The PDK used here is IHP SG13G2 with a modified .lib file: the timing, capacitance and power values were changed, while the .lef, .gds and wire RC files are unchanged. All results below are for the modified .lib, and differ from what the original PDK gives.

==> src/rtl/alu_operand_stage.sv <==
// Operand-issue stage feeding alu32: register file with write-through bypass,
// per-register busy scoreboard, and a one-entry valid/ready output register.
module alu_operand_stage #(
    parameter int WIDTH = 32,
    parameter int NREG  = 32
) (
    input  logic             clk,
    input  logic             reset,
    input  logic             in_valid,
    output logic             in_ready,
    input  logic [4:0]       rs1,
    input  logic [4:0]       rs2,
    input  logic [4:0]       rd,
    input  logic             rd_we,
    input  logic             use_imm,
    input  logic [WIDTH-1:0] imm,
    input  logic [3:0]       alucontrol_in,
    output logic             out_valid,
    input  logic             out_ready,
    output logic [WIDTH-1:0] srca,
    output logic [WIDTH-1:0] srcb,
    output logic [3:0]       alucontrol,
    output logic [4:0]       shamt,
    output logic [4:0]       rd_out,
    input  logic             wb_en,
    input  logic [4:0]       wb_addr,
    input  logic [WIDTH-1:0] wb_data
);

    // Handshake: an instruction moves in when in_valid && in_ready, and out when
    // out_valid && out_ready; both may happen on the same edge.
    logic [NREG-1:0][WIDTH-1:0] rf_q, rf_d;
    logic [NREG-1:0]            busy_q, busy_d;
    logic                       out_valid_q, out_valid_d;
    logic [WIDTH-1:0]           srca_q, srca_d, srcb_q, srcb_d;
    logic [3:0]                 alucontrol_q, alucontrol_d;
    logic [4:0]                 shamt_q, shamt_d, rd_out_q, rd_out_d;

    logic             hazard, accept;
    logic             wb_hit_rs1, wb_hit_rs2;
    logic [WIDTH-1:0] rs1_val, rs2_val, srcb_sel;

    always_comb begin
        wb_hit_rs1 = wb_en && (wb_addr == rs1);
        wb_hit_rs2 = wb_en && (wb_addr == rs2);

        rs1_val = '0;
        if (rs1 != 5'd0) rs1_val = wb_hit_rs1 ? wb_data : rf_q[rs1];
        rs2_val = '0;
        if (rs2 != 5'd0) rs2_val = wb_hit_rs2 ? wb_data : rf_q[rs2];
        srcb_sel = use_imm ? imm : rs2_val;

        // A writeback arriving this cycle resolves the hazard it would cause.
        hazard = ((rs1 != 5'd0) && busy_q[rs1] && !wb_hit_rs1) ||
                 (!use_imm && (rs2 != 5'd0) && busy_q[rs2] && !wb_hit_rs2);
        in_ready = !hazard && (!out_valid_q || out_ready);
        accept   = in_valid && in_ready;
    end

    always_comb begin
        rf_d = rf_q;
        if (wb_en && (wb_addr != 5'd0)) rf_d[wb_addr] = wb_data;

        // Clear before set so a same-cycle reissue of the register stays busy.
        busy_d = busy_q;
        if (wb_en) busy_d[wb_addr] = 1'b0;
        if (accept && rd_we && (rd != 5'd0)) busy_d[rd] = 1'b1;
        busy_d[0] = 1'b0;
    end

    always_comb begin
        out_valid_d  = out_valid_q;
        srca_d       = srca_q;
        srcb_d       = srcb_q;
        alucontrol_d = alucontrol_q;
        shamt_d      = shamt_q;
        rd_out_d     = rd_out_q;
        if (accept) begin
            out_valid_d  = 1'b1;
            srca_d       = rs1_val;
            srcb_d       = srcb_sel;
            alucontrol_d = alucontrol_in;
            shamt_d      = srcb_sel[4:0];
            rd_out_d     = rd_we ? rd : 5'd0;
        end else if (out_valid_q && out_ready) begin
            out_valid_d = 1'b0;
        end
    end

    always_ff @(posedge clk or posedge reset) begin
        if (reset) begin
            rf_q         <= '0;
            busy_q       <= '0;
            out_valid_q  <= 1'b0;
            srca_q       <= '0;
            srcb_q       <= '0;
            alucontrol_q <= '0;
            shamt_q      <= '0;
            rd_out_q     <= '0;
        end else begin
            rf_q         <= rf_d;
            busy_q       <= busy_d;
            out_valid_q  <= out_valid_d;
            srca_q       <= srca_d;
            srcb_q       <= srcb_d;
            alucontrol_q <= alucontrol_d;
            shamt_q      <= shamt_d;
            rd_out_q     <= rd_out_d;
        end
    end

    assign out_valid  = out_valid_q;
    assign srca       = srca_q;
    assign srcb       = srcb_q;
    assign alucontrol = alucontrol_q;
    assign shamt      = shamt_q;
    assign rd_out     = rd_out_q;

endmodule
==> config.mk <==
export PLATFORM = ihp-sg13g2
export DESIGN_NAME = alu_operand_stage
export DESIGN_NICKNAME = d
export VERILOG_FILES = /design/src/rtl/alu_operand_stage.sv
export SDC_FILE = /design/constraint.sdc
export NUM_CORES = 2
export LEC_CHECK = 0
export BUFFER_PORTS_ARGS = -buffer_cell sg13g2_buf_2
export CORE_ASPECT_RATIO = 2
export CORE_MARGIN = 30
export CORE_UTILIZATION = 35
export CTS_CLUSTER_SIZE = 8
export DETAILED_ROUTE_END_ITERATION = 16
export LIB_FILES = /design/modified/sg13g2_stdcell_typ_1p20V_25C.lib
export REMOVE_ABC_BUFFERS = 1
export SYNTH_ARGS = -nofsm -noshare
export SYNTH_HDL_FRONTEND = slang
export SYNTH_SLANG_ARGS = --single-unit
==> constraint.sdc <==
create_clock -name clk -period 60.5 [get_ports clk]
set_input_delay 18.15 -clock clk [delete_from_list [all_inputs] [get_ports clk]]
set_output_delay 18.15 -clock clk [all_outputs]
set_load 0.1 [all_outputs]
==> ihp-sg13g2_excerpts/config.mk <==
# From ihp-sg13g2/config.mk (excerpt)
# A value set with ?= is a default, which the design's own settings replace.
export DONT_USE_CELLS += \
sg13g2_lgcp_1 \
sg13g2_sighold \
sg13g2_slgcp_1 \
sg13g2_dfrbp_2
export IO_PLACER_V ?= Metal2
export IO_PLACER_H ?= Metal3
export MIN_ROUTING_LAYER    ?= Metal2
export MAX_ROUTING_LAYER    ?= Metal5
==> ihp-sg13g2_excerpts/tech.lef <==
# From ihp-sg13g2/lef/sg13g2_tech.lef (excerpt)
LAYER Metal2
  TYPE ROUTING ;
  DIRECTION VERTICAL ;
  PITCH 0.48 ;
  WIDTH 0.20 ;
END Metal2
LAYER Metal3
  TYPE ROUTING ;
  DIRECTION HORIZONTAL ;
  PITCH 0.42 ;
  WIDTH 0.20 ;
END Metal3
LAYER Metal4
  TYPE ROUTING ;
  DIRECTION VERTICAL ;
  PITCH 0.48 ;
  WIDTH 0.20 ;
END Metal4
LAYER Metal5
  TYPE ROUTING ;
  DIRECTION HORIZONTAL ;
  PITCH 0.42 ;
  WIDTH 0.20 ;
END Metal5
# From ihp-sg13g2/lef/sg13g2_stdcell.lef (excerpt)
SITE CoreSite
  CLASS CORE ;
  SIZE 0.48 BY 3.78 ;
END CoreSite
==> ihp-sg13g2_excerpts/setRC.tcl <==
# From ihp-sg13g2/setRC.tcl (excerpt)
# kohm/um and pF/um, for estimates until the routed wires are extracted.
set_layer_rc -layer Metal2 -resistance 2.53519E-03 -capacitance 1.69121E-04
set_layer_rc -layer Metal3 -resistance 1.54329E-03 -capacitance 1.82832E-04
set_layer_rc -layer Metal4 -resistance 6.31424E-04 -capacitance 1.66454E-04
set_layer_rc -layer Metal5 -resistance 6.84051E-04 -capacitance 8.57431E-05
set_wire_rc -signal -resistance 2.07259E-03 -capacitance 1.73072E-04
set_wire_rc -clock -resistance 2.48603E-03 -capacitance 1.44812E-04
==> ihp-sg13g2_excerpts/modified/cells.lib <==
/* modified .lib: these are not the original PDK's values */
/* Excerpt of the modified library that the flow read. Cells: for some kinds of gate, the type with
   the most total area after synthesis. It also covers part of the worst setup path after layout.
   Some of that path's arcs have their delay table, with only the index points near the path's slews
   and loads. Of an arc's conditions, only those that set its delay on the path are kept. The other
   tables are samples, cut to their first index points. Other cells, attributes and tables are
   omitted. */
/* /design/modified/sg13g2_stdcell_typ_1p20V_25C.lib (modified) */
library (sg13g2_stdcell_typ_1p20V_25C) {
  delay_model : table_lookup;
  capacitive_load_unit (1,pf);
  leakage_power_unit : "1pW";
  time_unit : "1ns";
  voltage_unit : "1V";
  nom_voltage : 1.2;
  power_lut_template (POWER_7x7ds1) {
    variable_1 : input_transition_time;
    variable_2 : total_output_net_capacitance;
  }
  lu_table_template (TIMING_DELAY_7x7ds1) {
    variable_1 : input_net_transition;
    variable_2 : total_output_net_capacitance;
  }
  power_lut_template (passive_POWER_7x1ds1) {
    variable_1 : input_transition_time;
  }
  cell (sg13g2_a221oi_1) {
    area : 14.5152;
    cell_leakage_power : 135.756;
    pin (Y) {
      direction : "output";
      function : "!((A1*A2)+(B1*B2)+C1)";
    }
    pin (A1) {
      direction : "input";
      capacitance : 0.00326321;
    }
    pin (A2) {
      direction : "input";
      capacitance : 0.00330272;
    }
    pin (B1) {
      direction : "input";
      capacitance : 0.00321698;
    }
    pin (B2) {
      direction : "input";
      capacitance : 0.00332265;
    }
    pin (C1) {
      direction : "input";
      capacitance : 0.00314149;
    }
  }
  cell (sg13g2_a22oi_1) {
    area : 10.8486;
    pin (Y) {
      direction : "output";
      function : "!((A1*A2)+(B1*B2))";
      timing () {
        related_pin : "A1";
        timing_sense : negative_unate;
        timing_type : combinational;
        when : "(A2 * B1)";
        cell_rise (TIMING_DELAY_7x7ds1) {
          index_1 ("0.174, 0.3294");
          index_2 ("0.0234, 0.039");
          values ( \
            "0.372334, 0.510309", \
            "0.445837, 0.592636" \
          );
        }
      }
    }
    pin (A1) {
      direction : "input";
      capacitance : 0.00341397;
    }
    pin (A2) {
      direction : "input";
      capacitance : 0.00340526;
    }
    pin (B1) {
      direction : "input";
      capacitance : 0.00334166;
    }
    pin (B2) {
      direction : "input";
      capacitance : 0.00331693;
    }
  }
  cell (sg13g2_and2_1) {
    area : 9.072;
    cell_leakage_power : 112.84;
    pin (X) {
      direction : "output";
      function : "(A*B)";
    }
    pin (A) {
      direction : "input";
      capacitance : 0.00256799;
    }
    pin (B) {
      direction : "input";
      capacitance : 0.00256148;
    }
  }
  cell (sg13g2_and3_2) {
    area : 12.7008;
    pin (X) {
      direction : "output";
      function : "(A*B*C)";
      timing () {
        related_pin : "B";
        timing_sense : positive_unate;
        timing_type : combinational;
        cell_rise (TIMING_DELAY_7x7ds1) {
          index_1 ("0.174, 0.3294");
          index_2 ("0.001, 0.0468, 0.078");
          values ( \
            "0.326652, 0.491942, 0.575033", \
            "0.400405, 0.572161, 0.65583" \
          );
        }
      }
    }
    pin (A) {
      direction : "input";
      capacitance : 0.00258;
    }
    pin (B) {
      direction : "input";
      capacitance : 0.0025492;
    }
    pin (C) {
      direction : "input";
      capacitance : 0.00255312;
    }
  }
  cell (sg13g2_buf_1) {
    area : 7.2576;
    cell_leakage_power : 146.722;
    pin (X) {
      direction : "output";
      function : "A";
      timing () {
        related_pin : "A";
        timing_sense : positive_unate;
        timing_type : combinational;
        cell_rise (TIMING_DELAY_7x7ds1) {
          index_1 ("0.174, 0.3294");
          index_2 ("0.0234, 0.039, 0.0648, 0.108");
          values ( \
            "0.222013, 0.278646, 0.372163, 0.528388", \
            "0.263515, 0.320042, 0.413136, 0.569178" \
          );
        }
      }
      internal_power () {
        related_pin : "A";
        rise_power (POWER_7x7ds1) {
          index_1 ("0.0186, 0.0966");
          index_2 ("0.001, 0.0234, 0.039");
          values ( \
            "0.00651444, 0.00698184, 0.00696983", \
            "0.00620508, 0.00658819, 0.00667574" \
          );
        }
      }
    }
    pin (A) {
      direction : "input";
      capacitance : 0.00301031;
    }
  }
  cell (sg13g2_dfrbpq_1) {
    area : 48.9888;
    cell_leakage_power : 433.939;
    pin (Q) {
      direction : "output";
      function : "IQ";
      timing () {
        related_pin : "CLK";
        timing_sense : non_unate;
        timing_type : rising_edge;
        cell_rise (TIMING_DELAY_7x7ds1) {
          index_1 ("0.0186, 0.0966, 0.174");
          index_2 ("0.001, 0.0234");
          values ( \
            "0.303245, 0.429819", \
            "0.376133, 0.503822", \
            "0.425931, 0.553385" \
          );
        }
      }
    }
    pin (CLK) {
      direction : "input";
      capacitance : 0.00360058;
      internal_power () {
        rise_power (passive_POWER_7x1ds1) {
          index_1 ("0.0186, 0.0966");
          values ( \
            "0.00983165, 0.00948784" \
          );
        }
      }
    }
    pin (D) {
      direction : "input";
      capacitance : 0.00184551;
    }
    pin (RESET_B) {
      direction : "input";
      capacitance : 0.00661266;
    }
    ff (IQ,IQN) {
      clear : "RESET_B'";
      clocked_on : "CLK";
      next_state : "D";
    }
  }
  cell (sg13g2_inv_1) {
    area : 5.4432;
    cell_leakage_power : 56.7029;
    pin (Y) {
      direction : "output";
      function : "!(A)";
      timing () {
        related_pin : "A";
        timing_sense : negative_unate;
        timing_type : combinational;
        cell_rise (TIMING_DELAY_7x7ds1) {
          index_1 ("0.0186, 0.0966");
          index_2 ("0.001, 0.0234, 0.039");
          values ( \
            "0.0331092, 0.136684, 0.206301", \
            "0.0641318, 0.20508, 0.277471" \
          );
        }
      }
    }
    pin (A) {
      direction : "input";
      capacitance : 0.00298215;
    }
  }
  cell (sg13g2_mux2_1) {
    area : 18.144;
    cell_leakage_power : 280.826;
    pin (X) {
      direction : "output";
      function : "(!S*A0)+(S*A1)";
      timing () {
        related_pin : "A0";
        timing_sense : positive_unate;
        timing_type : combinational;
        cell_rise (TIMING_DELAY_7x7ds1) {
          index_1 ("0.0186, 0.0966");
          index_2 ("0.001, 0.0234, 0.039");
          values ( \
            "0.122087, 0.231219, 0.299815", \
            "0.176967, 0.286613, 0.355359" \
          );
        }
      }
      internal_power () {
        related_pin : "S";
        rise_power (POWER_7x7ds1) {
          index_1 ("0.0186, 0.0966");
          index_2 ("0.001, 0.0234");
          values ( \
            "0.00571837, 0.00595814", \
            "0.00566082, 0.00588844" \
          );
        }
      }
    }
    pin (A0) {
      direction : "input";
      capacitance : 0.00386496;
    }
    pin (A1) {
      direction : "input";
      capacitance : 0.00400961;
    }
    pin (S) {
      direction : "input";
      capacitance : 0.00701993;
    }
  }
  cell (sg13g2_nand2_1) {
    area : 7.2576;
    cell_leakage_power : 80.4331;
    pin (Y) {
      direction : "output";
      function : "!(A*B)";
      timing () {
        related_pin : "A";
        timing_sense : negative_unate;
        timing_type : combinational;
        cell_rise (TIMING_DELAY_7x7ds1) {
          index_1 ("0.0186, 0.0966");
          index_2 ("0.001, 0.0234, 0.039");
          values ( \
            "0.0247626, 0.0946777, 0.141805", \
            "0.0476391, 0.141169, 0.189977" \
          );
        }
      }
    }
    pin (A) {
      direction : "input";
      capacitance : 0.00352083;
    }
    pin (B) {
      direction : "input";
      capacitance : 0.00363331;
    }
  }
  cell (sg13g2_nor2_1) {
    area : 7.2576;
    cell_leakage_power : 99.5082;
    pin (Y) {
      direction : "output";
      function : "!(A+B)";
    }
    pin (A) {
      direction : "input";
      capacitance : 0.00328393;
    }
    pin (B) {
      direction : "input";
      capacitance : 0.00315258;
    }
  }
  cell (sg13g2_nor4_2) {
    area : 21.7728;
    pin (Y) {
      direction : "output";
      function : "!(A+B+C+D)";
      timing () {
        related_pin : "D";
        timing_sense : negative_unate;
        timing_type : combinational;
        cell_rise (TIMING_DELAY_7x7ds1) {
          index_1 ("0.174, 0.3294");
          index_2 ("0.001, 0.0468");
          values ( \
            "0.138865, 0.522472", \
            "0.172114, 0.599019" \
          );
        }
      }
    }
    pin (A) {
      direction : "input";
      capacitance : 0.00621959;
    }
    pin (B) {
      direction : "input";
      capacitance : 0.00617453;
    }
    pin (C) {
      direction : "input";
      capacitance : 0.00612582;
    }
    pin (D) {
      direction : "input";
      capacitance : 0.00597669;
    }
  }
  cell (sg13g2_o21ai_1) {
    area : 9.072;
    cell_leakage_power : 155.767;
    pin (Y) {
      direction : "output";
      function : "!((A1+A2)*B1)";
      timing () {
        related_pin : "A1";
        timing_sense : negative_unate;
        timing_type : combinational;
        cell_rise (TIMING_DELAY_7x7ds1) {
          index_1 ("0.0186, 0.0966");
          index_2 ("0.001, 0.0234");
          values ( \
            "0.102267, 0.342149", \
            "0.145883, 0.391729" \
          );
        }
      }
    }
    pin (A1) {
      direction : "input";
      capacitance : 0.0032704;
    }
    pin (A2) {
      direction : "input";
      capacitance : 0.00324038;
    }
    pin (B1) {
      direction : "input";
      capacitance : 0.00311334;
    }
  }
  cell (sg13g2_or2_1) {
    area : 9.072;
    cell_leakage_power : 141.321;
    pin (X) {
      direction : "output";
      function : "(A+B)";
      timing () {
        related_pin : "A";
        timing_sense : positive_unate;
        timing_type : combinational;
        cell_rise (TIMING_DELAY_7x7ds1) {
          index_1 ("0.0186, 0.0966");
          index_2 ("0.001, 0.0234");
          values ( \
            "0.0924414, 0.200639", \
            "0.15339, 0.262446" \
          );
        }
      }
    }
    pin (A) {
      direction : "input";
      capacitance : 0.00325875;
    }
    pin (B) {
      direction : "input";
      capacitance : 0.0030322;
    }
  }
  cell (sg13g2_xor2_1) {
    area : 14.5152;
    cell_leakage_power : 190.362;
    pin (X) {
      direction : "output";
      function : "(A^B)";
      timing () {
        related_pin : "A";
        timing_sense : non_unate;
        timing_type : combinational;
        cell_fall (TIMING_DELAY_7x7ds1) {
          index_1 ("0.174, 0.3294, 0.6408, 1.263");
          index_2 ("0.001, 0.0234, 0.039");
          values ( \
            "0.178193, 0.402731, 0.532323", \
            "0.229282, 0.505668, 0.650259", \
            "0.298534, 0.667043, 0.843781", \
            "0.389078, 0.905907, 1.13537" \
          );
        }
      }
    }
    pin (A) {
      direction : "input";
      capacitance : 0.00597508;
    }
    pin (B) {
      direction : "input";
      capacitance : 0.00534103;
    }
  }
}
Results with the modified .lib:
# --- Word-level counts from Yosys, hierarchy flattened ---
# Cells that the tools add are included.
word_totals:
  latchBits: 0
  mem_count: 0
  romBits: 0
  in_bits: 95
  register_bits: 1134
  word_cells: 102
  ramBits: 0
op_classes:
  muxes: 25
  n_shift: 0
  div: 0
  reduce_logical: 27
  n_addsub: 0
  bitwise: 3
  n_eq_ne: 2
  multipliers: 0
  n_lt_le_gt_ge: 6
ops:
  columns: ["op", "n"]
  rows:
  - ["bitwise mux 1024 bit", 1]
  - ["binary-select mux 32 bit (select 5 bit)", 2]
  - ["two-way mux 32 bit", 10]
  - ["demux 32 bit (select 5 bit)", 1]
  - ["bitwise AND 32 bit", 1]
  - ["inverter 32 bit", 1]
  - ["bitwise OR 32 bit", 1]
  - ["< comparator 5 x 6 -> 1 bit, second input constant", 4]
  - ["nonzero test 5 bit", 4]
  - ["logical AND 1 bit", 15]
  - ["binary-select mux 1 bit (select 5 bit)", 2]
  - ["demux 1 bit (select 5 bit)", 2]
  - ["== test 5 bit", 2]
  - [">= comparator 5 x 1 -> 1 bit, second input constant", 2]
  - ["two-way mux 1 bit", 6]
  - ["logical NOT 1 bit", 5]
  - ["two-way mux 5 bit", 1]
  - ["logical OR 1 bit", 2]
  - ["nonzero test 2 bit", 1]

# --- Depth between registers and ports, before layout ---
depth:
  ltp_word: 11
  mapped_depth: 13
  depth_no_buf: 7

# --- Worst setup path before layout ---
# No wires, ideal clock.
synth_path:
  path_kind: "input-to-output"
  from: "input port rs2[0]"
  to: "output port in_ready"
  setup_slack_ps: 22415
  stages: 8
  t_arrival_ps: 19935
  path_buffers: 3
  required_time_ps: 42350
  cell_sequence: "buf_4 buf_8 mux2_1 a22oi_1 mux4_1 nand3b_1 a22oi_1 buf_1"
synth_via:
  elab_chain_cells: 7
  elab_cells_between_ends: 12
  cone_classes: "1 x eq/ne; 2 x mux; 9 x reduce/logical"
synth_lines:
  columns: ["item", "line_no", "rtl"]
  rows:
  - ["start, declared", "12", "input logic [4:0] rs2,"]
  - ["binary-select mux 1 bit (select 5 bit), or another cell as far along", "55", "(!use_imm && (rs2 != 5'd0) && busy_q[rs2] && !wb_hit_rs2);"]
  - ["two-way mux 1 bit (implied by the code), or another cell as far along", "55", null]
  - ["logical AND 1 bit or logical NOT 1 bit (tied branches)", "55", null]
  - ["logical AND 1 bit *", "55", null]
  - ["logical OR 1 bit *", "54", "hazard = ((rs1 != 5'd0) && busy_q[rs1] && !wb_hit_rs1) ||"]
  - ["logical NOT 1 bit *", "56", "in_ready = !hazard && (!out_valid_q || out_ready);"]
  - ["logical AND 1 bit *", "56", null]
  - ["end, declared", "10", "output logic in_ready,"]
# Every way passes the cells marked *; elsewhere a longest branch is shown, timed or not. The select of a mux whose other input is x is not followed.

# --- Worst setup path after layout ---
layout_path:
  from: "input port rs1[0]"
  to: "output port in_ready"
layout_via:
  elab_chain_cells: 7
  elab_cells_between_ends: 11
  cone_classes: "1 x eq/ne; 2 x mux; 8 x reduce/logical"
layout_lines:
  columns: ["item", "line_no", "rtl"]
  rows:
  - ["start, declared", "11", "input logic [4:0] rs1,"]
  - ["binary-select mux 1 bit (select 5 bit) or == test 5 bit (tied branches)", "54, 44", null]
  - ["two-way mux 1 bit (implied by the code) or logical AND 1 bit (tied branches)", "54, 44", null]
  - ["logical AND 1 bit or logical NOT 1 bit (tied branches)", "54", null]
  - ["logical AND 1 bit *", "54", null]
  - ["logical OR 1 bit *", "54", null]
  - ["logical NOT 1 bit *", "56", null]
  - ["logical AND 1 bit *", "56", null]
# Marked as above.

# --- Cells and area after synthesis, for the excerpt's cell types ---
synth_cell_usage:
  columns: ["lib_cell", "n", "total_area_um2"]
  rows:
  - ["dfrbpq_1", 1097, 53740.7]
  - ["mux2_1", 1237, 22444.1]
  - ["buf_1", 349, 2532.9]
  - ["o21ai_1", 219, 1986.8]
  - ["a221oi_1", 79, 1146.7]
  - ["nor2_1", 124, 899.9]
  - ["a22oi_1", 77, 835.3]
  - ["nand2_1", 113, 820.1]
  - ["or2_1", 84, 762.0]
  - ["xor2_1", 9, 130.6]
  - ["inv_1", 17, 92.5]
  - ["and2_1", 5, 45.4]
  - ["nor4_2", 1, 21.8]
  - ["and3_2", 1, 12.7]
  - ["other types (18)", 992, 22164.7]
  - ["total", 4404, 107636.4]

# --- Cell delays on the worst setup path of the routed design ---
# With extracted wires. A load is pins plus wire; the timer also models wire resistance, so a delay can differ from the table's value at that load.
layout_launch:
  path_kind: "input-to-output"
  input_arrival_ns: 18.1500
layout_path_arcs:
  columns: ["lib_cell", "pins", "edge_in_out", "wire_delay_in_ns", "input_transition_ns", "load_cap_pF", "arc_delay_ns", "t_out_ns"]
  rows:
  - ["buf_2", "A->X", "rise->rise", 0.0001, 0.0002, 0.0972, 0.2390, 18.3891]
  - ["buf_1", "A->X", "rise->rise", 0.0096, 0.2651, 0.0551, 0.3605, 18.7592]
  - ["buf_1", "A->X", "rise->rise", 0.0008, 0.2979, 0.0844, 0.4737, 19.2337]
  - ["xor2_1", "A->X", "rise->fall", 0.0012, 0.4508, 0.0094, 0.3736, 19.6085]
  - ["nor4_2", "D->Y", "fall->rise", 0.0001, 0.2371, 0.0122, 0.2506, 19.8592]
  - ["and3_2", "B->X", "rise->rise", 0.0002, 0.2408, 0.0391, 0.4978, 20.3571]
  - ["a221oi_1", "C1->Y", "rise->fall", 0.0007, 0.1959, 0.0095, 0.1573, 20.5151]
  - ["a22oi_1", "A1->Y", "fall->rise", 0.0001, 0.2334, 0.0358, 0.5118, 21.0270]
  - ["buf_2", "A->X", "rise->rise", 0.0016, 0.4936, 0.1047, 0.4407, 21.4694]
layout_capture:
  t_arrival_ns: 21.4714
  required_time_ns: 42.3500
  setup_slack_ns: 20.8786

Results with the modified .lib:
==> reports/qor.csv <==
metric,value,unit
outcome,"complete, no violations",
post_cts_resized,0,
die_y,844,microns
drtIter0Drc,3566,
vdd_drop_max,0.386,mV
cts.clk_slew.worst_paths,0.04,ns
grt_pass1_wl,400000,microns
instances_no_fill,5025,
muxShareOfSynthArea,36.1,%
wl_metal3,112000,microns
yosys_register_bits,1097,
clk-insertion-delay-late,0.59,ns
max_freq,25.2,MHz
cts_root_buf,buf_16,
antenna_found_initial,3,
setup_viol,0,
arrival,21.47,ns
synthCells,4404,
crit_required,42.35,ns
core,306000,sq um
post-route-min-period,39.62,ns
synth_top_flop_cell,dfrbpq_1,
cts_hold_buf,0,
fillerInstances,17800,
grt_max_degree,9,
ioPinCount,175,
die_x,452,microns
tightest_slew,2.27,ns
drive_gt1_share,7.58,%
synth_xor_area_share,0.135,%
synthSimpleGateAreaFrac,5.45,%
setup_tns,0,ns
avgSynthCellArea,24.4,sq um
synth-compound-area-share,3.94,%
gp_congestion,0.501,
die-area,382000,sq um
pre_cts_slack,20.93,ns
clock_path_buffers,4,
vias,42400,
first_pass_iters,5,
drv_slew,0,
rows,207,
start_util,35.1,%
setup_slack,20.88,ns
cts_setup_buffers,0,
placedCellCount,4821,
leakage,16500,nW
crit_fanout,8,
synth_top_cell_by_area,dfrbpq_1,
synth.distinct_cells,32,
r2r_slack,55.90,ns
htree_levels,5,
cts_buffers,179,
routed_wl,288000,microns
multi_input_area,49100,sq um
seq_area_frac_synth,49.9,%
crit_path_end_kind,primary output,
p_per_area,19.2,nW/um^2
synth.top_cell.area_share,49.9,%
rr_startpoint,busy_q[17],
worstReg2RegEnd,srca[14],
top_layer,Metal5,
groute.usage.overall,9.48,%
start_kind,primary input,
total_power,2.29,mW
drv_cap,0,
yosys_warnings,1,
drv_fanout,0,
syn_to_final_growth,10.9,%
cts.sinks,1097,
io_buffers,174,
cts_tree,done,
synth_most_common_cell,mux2_1,
hold_violations,0,
dp_hpwl,219000,microns
route.metal4.wl,19900,microns
netlist_top_cells_count,"mux2_1, dfrbpq_1, mux4_1",
tapCellCount,0,
relSlewSlack,9.41,%
netlist_area,108000,sq um
wl_metal2,157000,microns
crit_type,primary input to primary output,
synth_comb_area_leader,multiplexers,
rsz0062_at_grt,false,
finClkSkew,0.0217,ns
synth.area.top_cells,"dfrbpq_1, mux2_1, mux4_1, buf_1, o21ai_1",
overflow,0,
holdPathStages,2,
first_global_vias,42000,
ant_nets,0,
holdPathEnd,rd_out[2],
reg2reg_depth,10,
min_from,rd_out[2],
fin_nets,5097,
drc_errors,0,
hold_path.class,register to register,
viasPerCell,8.43,
wl_per_cell,57.4,microns
ff_latch_area,53700,sq um
timing.final.crit_share,65.5,%
-- power breakdown --
group	internal, mW	switching, mW
sequential	1.04	0.0892
clock	0.553	0.296
combinational	0.118	0.175
total	1.71	0.560
-- registers in the layout (all words and copies together) (netlist names) --
name	cells
busy_q	31
srcb	32
alucontrol	4
out_valid	1
rd_out	5
srca	32
rf_q	992
-- worst max-delay path, stage by stage --
cell and delay, ns:
buf_2 0.24, buf_1 0.36, buf_1 0.47, xor2_1 0.37
nor4_2 0.25, and3_2 0.50, a221oi_1 0.16, a22oi_1 0.51
buf_2 0.44
-- final cells by class --
class	instances	share of cell area, %
sequential	1097	45.0
multi-input combinational	2750	41.1
clock buffer	203	7.68
timing repair buffer	956	6.08
inverter	18	0.0836
antenna	1	0.00456
-- worst max-delay path by stage --
stage / from / slack [ns] / depth (start not counted) / endpoint
after floorplan: reset / -2.10 / 1 / alucontrol[0]
after global placement: rs1[0] / 20.99 / 9 / in_ready
after detailed placement: rs1[0] / 20.93 / 9 / in_ready
after CTS: rs1[0] / 20.92 / 9 / in_ready
after global routing: rs1[0] / 20.75 / 9 / in_ready
final: rs1[0] / 20.88 / 9 / in_ready
-- per-layer routing --
layer	vias up	track usage [%]
Metal5	-	0
Metal4	23	1.03
Metal3	1839	13.0
Metal2	21500	25.1
Metal1	19100	-
-- logic make-up (layout without fill, tap and decap cells) --
group / Yosys count / in the layout
xor gates and xnor gates: 10 / 10
DFF: 1097 / 1097
and+or+nand+nor: 669 / 669
AOI/OAI and AO/OA: 404 / 404
other: 0 / 1
buffers and inverters: 557 / 1177
muxes: 1667 / 1667
-- metrics by stage --
stage | utilization, % | instance area, sq um | hold WS, ns
after global placement | 36.0 | 110000 | 0.534
after detailed placement | 36.0 | 110000 | 0.543
final | 38.9 | 119000 | 0.556
after CTS | 38.9 | 119000 | 0.566
after global routing | 38.9 | 119000 | 0.589
after floorplan | - | 103000 | 0.529
-- cell usage in the layout, fill, tap and decap left out, drive strengths merged --
master and count:
xor2 9, nand4 52, a221oi 79, or2 84
nor3 16, antennanp 1, nand3 42, and4 1
nand3b 6, and3 1, or3 1, mux4 430
inv 18, nand2b 89, or4 4, nor2 124
a21oi 27, nor4 37, xnor2 1, dfrbpq 1097
buf 1159, a22oi 77, mux2 1237, o21ai 219
and2 5, a21o 2, nand2 113, nor2b 94
Note: power is estimated with default switching activity, not from simulation.
